File: src/rtl/program_loader_pkg.sv
// Shared definitions for the byte-stream program loader.
package program_loader_pkg;

  // Loader sequencing states.
  typedef enum logic [2:0] {
    ST_IDLE,
    ST_HDR,
    ST_DATA,
    ST_CSUM,
    ST_RESP
  } state_e;

  // Header: 2-byte word count followed by 2-byte start address.
  localparam int HDR_LEN        = 4;
  // Payload bytes per 32-bit memory word.
  localparam int BYTES_PER_WORD = 4;

endpackage

File: src/rtl/program_loader_word_packer.sv
// Assembles little-endian payload bytes into 32-bit words and emits a
// one-cycle word-valid pulse on the cycle after the fourth byte lands.
module program_loader_word_packer
  import program_loader_pkg::*;
(
  input  logic        clk,
  input  logic        rst_n,
  input  logic        byte_en_i,
  input  logic [7:0]  byte_i,
  output logic        last_byte_o,
  output logic        word_valid_o,
  output logic [31:0] word_o
);

  logic [1:0]  byte_idx_q, byte_idx_d;
  logic [23:0] shift_q, shift_d;
  logic [31:0] word_q, word_d;
  logic        word_valid_q, word_valid_d;

  assign last_byte_o  = byte_en_i && (byte_idx_q == 2'(BYTES_PER_WORD - 1));
  assign word_valid_o = word_valid_q;
  assign word_o       = word_q;

  // Next-state: shift bytes in from the top so byte k ends at bits [8k+7:8k].
  // NOTE: every variable gets a default before any branch, so no latch is inferred.
  always_comb begin
    byte_idx_d   = byte_idx_q;
    shift_d      = shift_q;
    word_d       = word_q;
    word_valid_d = 1'b0;
    if (byte_en_i) begin
      byte_idx_d = byte_idx_q + 2'd1;
      shift_d    = {byte_i, shift_q[23:8]};
      if (last_byte_o) begin
        word_d       = {byte_i, shift_q};
        word_valid_d = 1'b1;
      end
    end
  end

  // State register; a reset drops any pending word-valid pulse.
  // NOTE: sequential state uses non-blocking assignments only, so every flop samples pre-edge values.
  always_ff @(posedge clk or negedge rst_n) begin
    if (!rst_n) begin
      byte_idx_q   <= '0;
      shift_q      <= '0;
      word_q       <= '0;
      word_valid_q <= 1'b0;
    end else begin
      byte_idx_q   <= byte_idx_d;
      shift_q      <= shift_d;
      word_q       <= word_d;
      word_valid_q <= word_valid_d;
    end
  end

endmodule

File: src/rtl/program_loader.sv
// Framed byte-stream program loader: parses header, writes payload words
// to memory, verifies an XOR checksum and releases the CPU hold on success.
module program_loader
  import program_loader_pkg::*;
#(
  parameter int ADDR_WIDTH = 8,
  parameter int DATA_WIDTH = 32
) (
  input  logic                  clk,
  input  logic                  rst_n,
  input  logic                  in_valid,
  input  logic [7:0]            in_data,
  output logic                  in_ready,
  output logic                  mem_we,
  output logic [ADDR_WIDTH-1:0] mem_addr,
  output logic [DATA_WIDTH-1:0] mem_wdata,
  output logic                  cpu_hold,
  output logic                  done,
  output logic                  error,
  output logic                  busy
);

  state_e                  state_q, state_d;
  logic [1:0]              hdr_idx_q, hdr_idx_d;
  logic [23:0]             hdr_q, hdr_d;
  logic [15:0]             words_left_q, words_left_d;
  logic [ADDR_WIDTH-1:0]   addr_ptr_q, addr_ptr_d;
  logic [ADDR_WIDTH-1:0]   mem_addr_q, mem_addr_d;
  logic [7:0]              csum_q, csum_d;
  logic                    cpu_hold_q, cpu_hold_d;
  logic                    busy_q, busy_d;
  logic                    done_q, done_d;
  logic                    error_q, error_d;

  logic                    accept;
  logic                    last_byte;
  logic [31:0]             word;

  // Only the response cycle refuses a byte.
  assign in_ready = (state_q != ST_RESP);
  assign accept   = in_valid && in_ready;

  program_loader_word_packer u_packer (
    .clk          (clk),
    .rst_n        (rst_n),
    .byte_en_i    (accept && (state_q == ST_DATA)),
    .byte_i       (in_data),
    .last_byte_o  (last_byte),
    .word_valid_o (mem_we),
    .word_o       (word)
  );

  assign mem_addr  = mem_addr_q;
  assign mem_wdata = DATA_WIDTH'(word);
  assign cpu_hold  = cpu_hold_q;
  assign busy      = busy_q;
  assign done      = done_q;
  assign error     = error_q;

  // Next-state and output logic for the frame sequencer.
  always_comb begin
    state_d      = state_q;
    hdr_idx_d    = hdr_idx_q;
    hdr_d        = hdr_q;
    words_left_d = words_left_q;
    addr_ptr_d   = addr_ptr_q;
    mem_addr_d   = mem_addr_q;
    csum_d       = csum_q;
    cpu_hold_d   = cpu_hold_q;
    busy_d       = busy_q;
    done_d       = 1'b0;
    error_d      = 1'b0;
    unique case (state_q)
      ST_IDLE: if (accept) begin
        state_d    = ST_HDR;
        hdr_idx_d  = 2'd1;
        hdr_d      = {in_data, hdr_q[23:8]};
        csum_d     = in_data;
        cpu_hold_d = 1'b1;
        busy_d     = 1'b1;
      end
      ST_HDR: if (accept) begin
        csum_d    = csum_q ^ in_data;
        hdr_idx_d = hdr_idx_q + 2'd1;
        if (hdr_idx_q == 2'(HDR_LEN - 1)) begin
          // Bytes 0..2 sit in hdr_q; this byte is the address high byte.
          words_left_d = hdr_q[15:0];
          addr_ptr_d   = ADDR_WIDTH'({in_data, hdr_q[23:16]});
          state_d      = (hdr_q[15:0] != 16'd0) ? ST_DATA : ST_CSUM;
        end else begin
          hdr_d = {in_data, hdr_q[23:8]};
        end
      end
      ST_DATA: if (accept) begin
        csum_d = csum_q ^ in_data;
        if (last_byte) begin
          mem_addr_d   = addr_ptr_q;
          addr_ptr_d   = addr_ptr_q + 1'b1;
          words_left_d = words_left_q - 16'd1;
          if (words_left_q == 16'd1) state_d = ST_CSUM;
        end
      end
      ST_CSUM: if (accept) begin
        state_d = ST_RESP;
        busy_d  = 1'b0;
        if (in_data == csum_q) begin
          done_d     = 1'b1;
          cpu_hold_d = 1'b0;
        end else begin
          error_d = 1'b1;
        end
      end
      ST_RESP: state_d = ST_IDLE;
      default: state_d = ST_IDLE;
    endcase
  end

  // State register; reset clears everything and re-asserts the CPU hold.
  // NOTE: the datapath registers are reset too because their post-reset output values are defined, not just the control flops.
  always_ff @(posedge clk or negedge rst_n) begin
    if (!rst_n) begin
      state_q      <= ST_IDLE;
      hdr_idx_q    <= '0;
      hdr_q        <= '0;
      words_left_q <= '0;
      addr_ptr_q   <= '0;
      mem_addr_q   <= '0;
      csum_q       <= '0;
      cpu_hold_q   <= 1'b1;
      busy_q       <= 1'b0;
      done_q       <= 1'b0;
      error_q      <= 1'b0;
    end else begin
      state_q      <= state_d;
      hdr_idx_q    <= hdr_idx_d;
      hdr_q        <= hdr_d;
      words_left_q <= words_left_d;
      addr_ptr_q   <= addr_ptr_d;
      mem_addr_q   <= mem_addr_d;
      csum_q       <= csum_d;
      cpu_hold_q   <= cpu_hold_d;
      busy_q       <= busy_d;
      done_q       <= done_d;
      error_q      <= error_d;
    end
  end

endmodule
File: config.mk
export PLATFORM = asap7
export DESIGN_NAME = program_loader
export DESIGN_NICKNAME = d
export VERILOG_FILES = /design/src/rtl/program_loader_pkg.sv /design/src/rtl/program_loader_word_packer.sv /design/src/rtl/program_loader.sv
export SDC_FILE = /design/constraint.sdc
export NUM_CORES = 1
export LEC_CHECK = 0
export ABC_AREA = 0
export CORE_MARGIN = 1.5
export CORE_UTILIZATION = 55
export CORNER = WC
export CTS_BUF_LIST = BUFx4_ASAP7_75t_R
export DETAILED_ROUTE_END_ITERATION = 8
export DONT_BUFFER_PORTS = 1
export GPL_TIMING_DRIVEN = 0
export PLACE_DENSITY = 0.74
export SYNTH_ARGS = -nofsm -noshare
export SYNTH_HDL_FRONTEND = slang
export SYNTH_SLANG_ARGS = --single-unit
export TNS_END_PERCENT = 50
File: constraint.sdc
# times in ps, capacitances in fF
create_clock -name clk -period 680 [get_ports clk]
set_clock_uncertainty 20 [all_clocks]
set_input_delay 68 -clock clk [delete_from_list [all_inputs] [get_ports clk]]
set_output_delay 68 -clock clk [all_outputs]
set_load 2 [all_outputs]
After elaboration in Yosys (flattened, before gate mapping). Index checks and enable logic that the tools add are counted.

Add/sub/neg operators: 4. Equal/unequal tests: 18. Mux-type cells: 43. Bitwise gates (word level): 1. Reductions and logical operators: 19.

Operators by type and width (count): 2-to-1 mux 24 bit (3); 2-to-1 mux 16 bit (4); 2-to-1 mux 8 bit (6); case mux 24 bit (2 select lines) (1); case mux 16 bit (2 select lines) (1); case mux 8 bit (2 select lines) (2); 2-to-1 mux 3 bit (7); equality test 16 x 1 -> 1 bit, second input constant (1); != test 2 bit, second input constant (8); nonzero test 16 bit (1); subtractor 16 x 1 -> 16 bit, second input constant (1); 2-to-1 mux 1 bit (13); case mux 3 bit (4 select lines) (1); AND reduction 3 bit (4); adder 8 x 1 -> 8 bit, second input constant (1); equality test 8 bit (1); AND reduction 4 bit (2); nonzero test 2 bit (4); XOR 8 bit (1); AND reduction 7 bit (1); equality test 3 x 2 -> 1 bit, second input constant (2); AND reduction 5 bit (1); adder 2 x 1 -> 2 bit, second input constant (2); equality test 2 bit, second input constant (2); 10 further kinds (15).

Flip-flop bits (word level): 132. Input port bits: 11.

Logic depth before layout (Yosys ltp). Gate-level depths: netlist of run 1.

Depth after elaboration: 7. Gate-level depth with buffers: 9. Depth with buffers taken out: 7.

By module. Synthesis of run 1 repeated with hierarchy kept, for this count alone.

Cell total of the unflattened synthesis: 656. Area total of the unflattened synthesis: 99.261 sq um.

By module, submodules not included: program_loader (instances 1, cells each 418, area each 61.644 sq um, sequential area each 27.673 sq um); program_loader_word_packer (instances 1, cells each 238, area each 37.616 sq um, sequential area each 22.366 sq um).

Worst setup path after synthesis of run 1. No wires, ideal clock.

Path type: register to register. Start point: register state_q[2]. End point: register words_left_q[0]. Setup time: 38.2 ps. Arrival time: 426.4 ps. Data required time: 621.8 ps. Slack: 195.4 ps. Stages on the path, launching flop included: 9. Path buffers: 1. Cells stage by stage: DFFASRHQNx1 AND2x4 AND3x2 NAND2x2 INVx2 AO21x2 BUFx3 OA211x2 AOI21x1.

Longest elaborated chain between the ends: 6.

RTL lines: from (decl) (line program_loader.sv:23) `state_e state_q, state_d;`; from (signal assigned) (line program_loader.sv:134) `state_q <= state_d;`; != test 3 bit (line program_loader.sv:40) `assign in_ready = (state_q != ST_RESP);`; logical AND 1 bit (line program_loader.sv:41) `assign accept = in_valid && in_ready;`; logical AND 1 bit (line program_loader.sv:46) `.byte_en_i (accept && (state_q == ST_DATA)),`; logical AND 1 bit (line program_loader_word_packer.sv:20) `assign last_byte_o = byte_en_i && (byte_idx_q == 2'(BYTES_PER_WORD - 1));`; != test 2 bit (no line); AND reduction 5 bit (no line); to (signal assigned) (line program_loader.sv:137) `words_left_q <= words_left_d;`; to (decl) (line program_loader.sv:26) `logic [15:0] words_left_q, words_left_d;`.

Parallel ways exist; a longest one is shown, timed or not. A chain may end at the register's enable or synchronous reset.

Worst setup path after layout of run 1.
Start point: register state_q[2]. End point: register u_packer.word_q[18], in the netlist u_packer.word_o[18].

Longest elaborated chain between the ends: 5.

RTL lines: != test 3 bit (line program_loader.sv:40); logical AND 1 bit (line program_loader.sv:41); logical AND 1 bit (*) (line program_loader.sv:46); logical AND 1 bit (line program_loader_word_packer.sv:20); AND reduction 2 bit (no line) (*); to (signal assigned) (line program_loader_word_packer.sv:52) `word_q <= word_d;`; to (decl) (line program_loader_word_packer.sv:17) `logic [31:0] word_q, word_d;`.

Mark *: on every way between the ends. The rest lies on a longest branch, timed or not.

==> impl_metrics.csv, run 1 <==
group,metric,value,unit
run_status,status,"finished clean",
timing,setup_tns,0,ps
floorplan,die_area,257,um^2
min_path,hp-class,"input pin to asynchronous set/reset pin",
routing,first_pass_iters,4,
pwr,ir_drop,1770,uV
critical_path,critical_path.max_fanout,10,
routing,routed_wl,1810,um
logic_synthesis,synth_seq_area_share,0.537,
clocking,cts_tree,"built",
flow_run,maxCapViolCount,0,
clocking,cts-root-buf,"BUFx4",
routing,ant_nets,0,
clocking,cts_setup_buffers,0,
clocking,insertion_delay,109,ps
logic_synthesis,synth_area,93.2,um^2
routing,drc,0,
finish,syn2layout_area_growth,14.5,%
pwr,power_density,7200,nW/um^2
timing,setup_slack,136,ps
routing,vias_per_cell,6.86,
clocking,cts_num_sinks,132,
logic_synthesis,synthCells,608,
floorplan,core-area,164,um^2
floorplan,chipWidth,16.0,um
critical_path,reg2regPathDepth,8,
placement,globalplace.congestion,0.561,
routing,m2Wirelength,636,um
timing,fin_crit,544,ps
routing,m3_length,897,um
finish,diodes,0,
routing,m4WireLength,239,um
grt,grt_max_degree,133,
placement,hpwlAfterDp,1270,um
timing,period_share,0.800,
logic_synthesis,ys.flop_type,"DFFASRHQNx1",
finish,drive_gt1_frac,0.279,
timing,clock.fmax,1840,MHz
critical_path,timing.rr.end,"u_packer.word_o[18]",
critical_path,worstPathArrival,604,ps
routing,drt_iter0_markers,174,
grt,grt_first_pass_wirelength,2890,um
critical_path,rrSetupSlack,136,ps
timing,grt_setup_unrepaired,"false",
logic_synthesis,ys_seq_elements,132,
placement,pre_cts_ws,141,ps
critical_path,startpoint_type,"flop",
clocking,clockBufferDepth,2,
logic_synthesis,synth_most_common_cell,"DFFASRHQNx1",
timing,max_slew_margin,0.177,
critical_path,critPathLaunch,"state_q[2]",
logic_synthesis,synth.avg_cell_area,0.153,um^2
clocking,path_clk_slew,33,ps
timing,worstMarginPinSlew,263,ps
timing,setup_violations,0,
logic_synthesis,async_reset_ff_frac,1.00,
clocking,ctsHtreeMaxLevel,4,
critical_path,crit_required,740,ps
floorplan,die_y,16.0,um
grt,gr-total-overflow,0,
grt,grt_pass1_vias,5631,
critical_path,crit_path_end_kind,"flop",
floorplan,rows,47,
logic_synthesis,synth_top_area_cell,"DFFASRHQNx1",
clocking,numCtsBuffers,17,
finish,fillCellCount,857,
routing,wl_per_cell,2.03,um
critical_path,criticalPathCategory,"flop to flop",
logic_synthesis,synth_top_area_share,0.537,
routing,vias,6118,
logic_synthesis,yosys-top-cells-area,"DFFASRHQNx1 54%, OA21x2 6.5%, NAND2x1 5.8%",
placement,numPortBuffers,0,
critical_path,r2r-start,"state_q[2]",
finish,layout.nets,798,
logic_synthesis,yosys_warnings,1,
grt,grt_usage,0.0865,
floorplan,boundaryPins,57,
timing,slew_viol_final,0,
logic_synthesis,synth_common_cells,"132 x DFFASRHQNx1, 72 x INVx1, 62 x NAND2x1",
logic_synthesis,ys_types,31,
timing,hold_viol_final,0,
pwr,p_leak,938,nW
floorplan,initial_utilization,0.567,
clocking,hold_buffers,25,
## cell usage in the layout, fill, tap and decap left out, types with 2 or more instances in the layout
cell	instances
DFFASRHQNx1	132
TIEHIx1	132
INVx1	72
NAND2x1	62
OA21x2	59
BUFx2	55
AO21x1	49
AND2x2	41
AOI21x1	31
NOR2x1	30
BUFx4	20
AND3x1	11
AND4x1	10
XNOR2x2	9
XOR2x2	8
AOI22x1	8
AO22x1	8
BUFx3	7
OAI22x1	7
INVx2	6
OR3x1	6
AO32x1	6
OAI21x1	5
AND5x1	4
OA211x2	4
INVx3	3
OR2x2	2
OR4x1	2
## routing by layer
layer  GRT usage  up-vias  share of wire
M7             0        -              0
M6             0        0              0
M5        0.0210        0          0.021
M4        0.0322       45           0.13
M3         0.173      432           0.50
M2         0.197     3418           0.35
M1             -     2223              -
## cell families after synthesis
logic type      count (synthesis)  share of synthesized area
buf+inv                       108                     0.0627
simple gates                  171                      0.165
other cells                     1                   0.000469
compound gates                179                      0.206
xor+xnor                       17                     0.0293
flops                         132                      0.537
## power breakdown
part | switching [mW] | total, mW | internal, mW
sequential | 0.0654 | 0.367 | 0.301
clock | 0.0641 | 0.110 | 0.0458
combinational | 0.149 | 0.292 | 0.141
total | 0.279 | 0.768 | 0.488
## how the worst max path moves through the flow
stage                                to  slack, ps
floorplan               words_left_q[0]        195
global placement    u_packer.word_o[20]        148
detailed placement  u_packer.word_o[20]        141
CTS                 u_packer.word_o[20]        139
global route        u_packer.word_o[20]        118
finish              u_packer.word_o[18]        136
## metrics by stage
step	hold WS, ps	utilization	std cells	total power [mW]	cell area (um^2)
after detailed placement	25.7	0.618	833	0.650	102
final	5.12	0.649	892	0.768	107
after floorplan	5.16	-	739	0.611	98.9
after CTS	0.0170	0.647	888	0.769	106
after global routing	1.78	0.649	892	0.796	107
after global placement	25.5	0.618	833	0.643	102
## registers in the layout, summed over array words and instances, names as in the netlist
register / count
u_packer.shift_q: 24
hdr_q: 24
u_packer.word_o: 32
u_packer.word_valid_o: 1
csum_q: 8
mem_addr: 8
hdr_idx_q: 2
addr_ptr_q: 8
busy: 1
done: 1
u_packer.byte_idx_q: 2
words_left_q: 16
cpu_hold: 1
error: 1
state_q: 3
## final cells by class
class / instances / area [um^2] / area share
repair buffers: 29 / 2.22 / 0.0208
tie cells: 132 / 5.77 / 0.0541
well taps: 94 / 2.74 / 0.0257
inverters: 74 / 3.27 / 0.0306
flip-flops and latches: 132 / 50.0 / 0.469
clock buffers: 20 / 2.04 / 0.0191
plain buffers: 34 / 2.58 / 0.0242
clock inverters: 10 / 0.758 / 0.00711
multi-input cells: 367 / 37.3 / 0.349
## critical path: stages, from the launching register on
cell	delay [ps]
DFFASRHQNx1	127
AND2x4	58
AND3x2	44
NAND2x2	45
INVx2	33
BUFx2	58
BUFx2	65
NAND2x1	26
OA21x2	35
Power figures use the tool's default switching activity.
==> inputs of run 2 (changes only) <==
--- a/config.mk
+++ b/config.mk
@@ -5,7 +5,7 @@
 export SDC_FILE = /design/constraint.sdc
 export NUM_CORES = 1
 export LEC_CHECK = 0
-export ABC_AREA = 0
+export ABC_AREA = 1
 export CORE_MARGIN = 1.5
 export CORE_UTILIZATION = 55
 export CORNER = WC
@@ -13,7 +13,7 @@
 export DETAILED_ROUTE_END_ITERATION = 8
 export DONT_BUFFER_PORTS = 1
 export GPL_TIMING_DRIVEN = 0
-export PLACE_DENSITY = 0.74
+export PLACE_DENSITY = 0.77
 export SYNTH_ARGS = -nofsm -noshare
 export SYNTH_HDL_FRONTEND = slang
 export SYNTH_SLANG_ARGS = --single-unit
==> constraint.sdc (replaced) <==
# times in ps, capacitances in fF
create_clock -name clk -period 491 [get_ports clk]
set_clock_uncertainty 20 [all_clocks]
set_input_delay 49.1 -clock clk [delete_from_list [all_inputs] [get_ports clk]]
set_output_delay 49.1 -clock clk [all_outputs]
set_load 2 [all_outputs]
==> run 2 against run 1 <==
  * Sequential cell count unchanged
  * Sequential power decreased by 5%
  * Total power increased by 11%
  * Final area increased by 9.1%
  * Synthesized area increased by 5.4%
  * Die area increased by 4.4%
  * Fmax increased by 14%
  * Worst setup slack got worse by 120 ps
==> impl_metrics.csv, run 2 <==
group,metric,value,unit
clocking,numCtsBuffers,17,
grt,grt_max_degree,132,
logic_synthesis,ys_seq_elements,132,
clocking,path_clk_slew,41,ps
floorplan,die_area,268,um^2
logic_synthesis,synth_compound_area_frac,0.186,
timing,setup_violations,0,
pwr,p_leak,1160,nW
routing,first_pass_iters,4,
timing,grt_setup_unrepaired,"false",
grt,grt_usage,0.0915,
logic_synthesis,ys_types,30,
finish,syn2layout_area_growth,18.5,%
floorplan,chipWidth,16.4,um
timing,max_slew_margin,0.00244,
run_status,status,"finished clean",
logic_synthesis,synth_seq_area_share,0.510,
min_path,hp-class,"input pin to flop",
finish,ff_latch_area,50.0,um^2
pwr,ir_drop,2300,uV
clocking,cts_tree,"built",
timing,hold_viol_final,0,
critical_path,crit_required,552,ps
routing,drc,0,
timing,holdWs,6.80,ps
finish,post-route-util,0.660,
finish,diodes,0,
timing,worstMarginPinSlew,319,ps
grt,gr-total-overflow,0,
critical_path,startpoint_type,"flop",
clocking,cts_num_sinks,132,
routing,vias_per_cell,6.62,
logic_synthesis,synth_comb_area_leader,"simple AND/OR/NAND/NOR gates",
floorplan,boundaryPins,57,
clocking,ctsHtreeMaxLevel,4,
pwr,total_power,0.855,mW
logic_synthesis,synthXorXnorAreaFrac,0.0408,
routing,wl_per_cell,1.99,um
flow_run,maxCapViolCount,0,
floorplan,initial_utilization,0.557,
critical_path,crit_path_end_kind,"flop",
routing,drt_iter0_markers,191,
clocking,insertion_delay,113,ps
timing,slew_viol_final,0,
finish,final_cell_mix,"132 x DFFASRHQNx1, 132 x TIEHIx1, 102 x NOR2x1",
logic_synthesis,synth_top_area_share,0.510,
grt,grt_first_pass_wirelength,3120,um
logic_synthesis,ys.flop_type,"DFFASRHQNx1",
placement,globalplace.congestion,0.578,
timing,clock.fmax,2100,MHz
logic_synthesis,synth_most_common_cell,"DFFASRHQNx1",
logic_synthesis,async_reset_ff_frac,1.00,
placement,numPortBuffers,0,
finish,layout.nets,892,
timing,fin_crit,476,ps
placement,hpwlAfterDp,1370,um
logic_synthesis,yosys-top-cells-area,"DFFASRHQNx1 51%, NOR2x1 9.1%, AO21x1 8.3%",
finish,largest_reg_flops,32,
floorplan,core-area,176,um^2
logic_synthesis,synth-adder-area-share,0,
clocking,cts-root-buf,"BUFx4",
critical_path,worstPathArrival,537,ps
pwr,power_density,7340,nW/um^2
logic_synthesis,synth.avg_cell_area,0.147,um^2
finish,fillCellCount,869,
timing,period_share,0.970,
finish,fin_area,116,um^2
logic_synthesis,yosys_warnings,1,
logic_synthesis,synth_top_area_cell,"DFFASRHQNx1",
logic_synthesis,synth_common_cells,"132 x DFFASRHQNx1, 102 x NOR2x1, 93 x AO21x1",
grt,grt_pass1_vias,6031,
finish,drive_gt1_frac,0.235,
logic_synthesis,synthCells,666,
placement,placement.cell_area,107,um^2
routing,vias,6564,
logic_synthesis,synth-simple-area-share,0.191,
critical_path,criticalPathCategory,"flop to flop",
critical_path,critical_path.max_fanout,10,
floorplan,die_y,16.4,um
logic_synthesis,synth_area,98.2,um^2
floorplan,rows,49,
clocking,clockBufferDepth,2,
finish,multi_input_area,41.0,um^2
routing,routed_wl,1970,um
routing,ant_nets,0,
==> run 2: changes by cell type in the layout (fill, tap and decap cells not counted), sizes merged, moves of 18 or more <==
| cell | previous run | this run |
|---|---|---|
| OA21 | 59 | 23 |
| NAND2 | 63 | 45 |
| NOR2 | 30 | 104 |
| AND2 | 42 | 12 |
| OAI21 | 5 | 35 |
| AO21 | 50 | 101 |
| BUF | 83 | 113 |
==> run 2: critical path, cell delays in order (launching register included) <==
cell and delay [ps]:
DFFASRHQNx1 97, BUFx6f 36, INVx3 17, AND3x1 42
BUFx6f 35, INVx2 18, OAI21x1 15, INVx2 20
NOR2x2 26, BUFx6f 37, BUFx12f 32, OAI21x1 22
OAI21x1 23
==> run 2: final timing paths <==
path                       cells after the start  slack, ps    startpoint                  end
max                                           12         15    state_q[1]     words_left_q[11]
min                                            4          7      in_valid  u_packer.shift_q[3]
max reg2reg                                   12         15    state_q[1]     words_left_q[11]
min reg2reg                                    1         63  hdr_idx_q[1]         hdr_idx_q[1]
max in group asynchronous                      5        293         rst_n           state_q[2]
min in group asynchronous                      5          7         rst_n             cpu_hold
==> run 2: repair_timing <==
item                       CTS  global route
setup buffers                7             9
hold endpoints to repair   174             6
pin swaps                    2             0
hold buffers                43             6
setup endpoints to repair   62            38
==> run 2: power by group <==
group / leakage, nW / internal, mW / switching [mW]
logic: 792 / 0.157 / 0.178
registers: 312 / 0.303 / 0.0455
clock network: 52.7 / 0.0635 / 0.107
==> run 2: cells by family (layout without fill, tap and decap cells) <==
group	Yosys count	in the layout
buf+inv	122	219
flops	132	132
xor+xnor	25	25
compound gates	182	182
other cells	1	132
simple gates	204	204
==> run 2: per-stage QoR <==
step,setup WS (ps),TNS (ps),std cells
final,14.7,0,992
after global routing,0.790,0,992
after CTS,-2.47,-2.47,977
after detailed placement,-29.3,-708,895
after global placement,-22.0,-447,895
after floorplan,17.5,0,797
==> run 2: final cells by class <==
type,instances,share of cell area
Inverter,91,0.0354
Sequential cell,132,0.430
Timing Repair Buffer,65,0.0430
Clock inverter,15,0.0217
Tie cell,132,0.0496
Buffer,31,0.0284
Tap cell,98,0.0245
Multi-Input combinational cell,411,0.353
Clock buffer,17,0.0149
==> run 2: layer usage <==
layer  GRT usage  vias to the layer above  routed length [um]
M4        0.0246                       56                 230
M5        0.0206                        3                  41
M3         0.186                      451                 991
M2         0.217                     3634                 707
M6             0                        0                   2
M1             -                     2420                   -
M7             0                        -                   0
==> inputs of run 3 (changes only) <==
--- a/config.mk
+++ b/config.mk
@@ -5,7 +5,6 @@
 export SDC_FILE = /design/constraint.sdc
 export NUM_CORES = 1
 export LEC_CHECK = 0
-export ABC_AREA = 1
 export CORE_MARGIN = 1.5
 export CORE_UTILIZATION = 55
 export CORNER = WC
==> run 3 against run 2 <==
  * Clock-buffer cell count grew 1
  * Combinational power grew 23%
  * Largest cell class unchanged
  * Worst hold slack lost 0.51 ps
  * Highest routed layer is now M5
==> impl_metrics.csv, run 3 (synthesized netlist as in run 1, its figures left out) <==
group,metric,value,unit
finish,layoutNonFillerInstCount,920,
placement,globalplace.congestion,0.557,
timing,setup_violations,0,
critical_path,crit_path_end_kind,"flop",
floorplan,chipWidth,16.0,um
timing,worstMarginPinSlew,183,ps
critical_path,crit_required,549,ps
pwr,p_leak,984,nW
grt,grt_max_degree,90,
floorplan,die_y,16.0,um
finish,final_cell_mix,"132 x DFFASRHQNx1, 132 x TIEHIx1, 74 x BUFx2",
timing,max_slew_margin,0.429,
timing,setup_tns,0,ps
critical_path,worstPathArrival,530,ps
routing,vias_per_cell,6.96,
pwr,ir_drop,2660,uV
routing,ant_nets,0,
critical_path,critPathLaunch,"state_q[2]",
critical_path,cp-endpoint,"words_left_q[0]",
placement,hpwlAfterDp,1260,um
clocking,cts-root-buf,"BUFx4",
floorplan,core-area,164,um^2
floorplan,initial_utilization,0.567,
timing,fin_crit,472,ps
floorplan,die_area,257,um^2
routing,m4WireLength,245,um
routing,first_pass_iters,4,
finish,diodes,0,
critical_path,startpoint_type,"flop",
timing,holdWs,6.29,ps
pwr,total_power,1.08,mW
finish,layout.nets,824,
clocking,cts_tree,"built",
timing,slew_viol_final,0,
min_path,hp-class,"input pin to flop",
routing,m3_length,927,um
grt,grt_first_pass_wirelength,2980,um
critical_path,criticalPathCategory,"flop to flop",
run_status,status,"finished clean",
clocking,numCtsBuffers,17,
clocking,path_clk_slew,37,ps
critical_path,timing.rr.end,"words_left_q[0]",
routing,routed_wl,1870,um
grt,grt_pass1_vias,5780,
finish,syn2layout_area_growth,17.2,%
critical_path,critical_path.max_fanout,10,
clocking,ctsHtreeMaxLevel,4,
placement,numPortBuffers,0,
timing,clock.fmax,2120,MHz
routing,vias,6402,
clocking,cts_num_sinks,132,
routing,top_layer_used,"M5",
routing,m2Wirelength,649,um
routing,drc,0,
timing,grt_setup_unrepaired,"false",
floorplan,rows,47,
clocking,insertion_delay,112,ps
placement,place_inst,833,
flow_run,maxCapViolCount,0,
finish,largest_reg_flops,32,
timing,period_share,0.961,
critical_path,reg2regPathDepth,8,
timing,hold_viol_final,0,
routing,wl_per_cell,2.03,um
finish,drive_gt1_frac,0.306,
floorplan,boundaryPins,57,
grt,gr-total-overflow,0,
grt,grt_usage,0.0896,
routing,drt_iter0_markers,149,
clocking,clockBufferDepth,2,
critical_path,rrSetupSlack,19,ps
pwr,power_density,9860,nW/um^2
critical_path,r2r-start,"state_q[2]",
run 3: cell types whose count changed in the layout (fill, tap and decap cells not counted), sizes merged, moves of 17 or more:
cell,change
AND2,+30
AO21,-51
NAND2,+18
NOR2,-74
OA21,+36
OAI21,-30
XOR2,-17
run 3: cell type report:
cell class / instances / area (um^2)
Sequential cell: 132 / 50.0
Timing Repair Buffer: 55 / 4.29
Clock inverter: 14 / 1.11
Clock buffer: 18 / 1.84
Tap cell: 94 / 2.74
Fill cell: 788 / 55.2
Multi-Input combinational cell: 367 / 37.4
Inverter: 74 / 3.28
Buffer: 34 / 2.80
Tie cell: 132 / 5.77
run 3: worst min-delay path by stage:
stage	cells past startpoint	startpoint	endpoint	slack (ps)
6_report	4	in_valid	u_packer.shift_q[3]	6
5_1_grt	3	in_data[2]	done	0.7
4_1_cts	4	in_data[6]	u_packer.word_o[30]	1
3_5_place_dp	0	rst_n	mem_addr[2]	6
3_3_place_gp	0	rst_n	mem_addr[0]	7
2_1_floorplan	0	rst_n	cpu_hold	-14
run 3: layer usage:
layer  GRT usage  vias to the layer above
M7             0                        -
M1             -                     2277
M4        0.0255                       46
M3         0.173                      465
M6             0                        0
M5        0.0251                        0
M2         0.216                     3614
run 3: timing repair:
action                                 4_1_cts  5_1_grt
endpoints found under the hold margin      173       10
setup buffers                                2        4
hold buffers                                42        7
pin swaps                                    1        1
setup endpoints to repair                   56       41
run 3: stage by stage:
stage	util	setup WS, ps	area, um^2
detailed placement	0.618	-45.1	102
global route	0.664	4.74	109
CTS	0.658	7.60	108
floorplan	-	6.42	98.9
global placement	0.618	-39.3	102
finish	0.664	19.0	109
run 3: critical path, stage by stage, from the launching register on:
cell	delay [ps]
DFFASRHQNx1	102
AND2x4	41
AND3x4	49
NAND2x2	21
INVx2	23
AO21x2	51
BUFx3	44
OA211x2	63
AOI21x1	19
run 3: where the power goes:
part	internal, mW	leakage (nW)	total (mW)	switching (mW)
logic	0.201	609	0.412	0.210
registers	0.417	328	0.508	0.0907
clock network	0.0611	46.7	0.157	0.0957
total	0.679	984	1.08	0.396
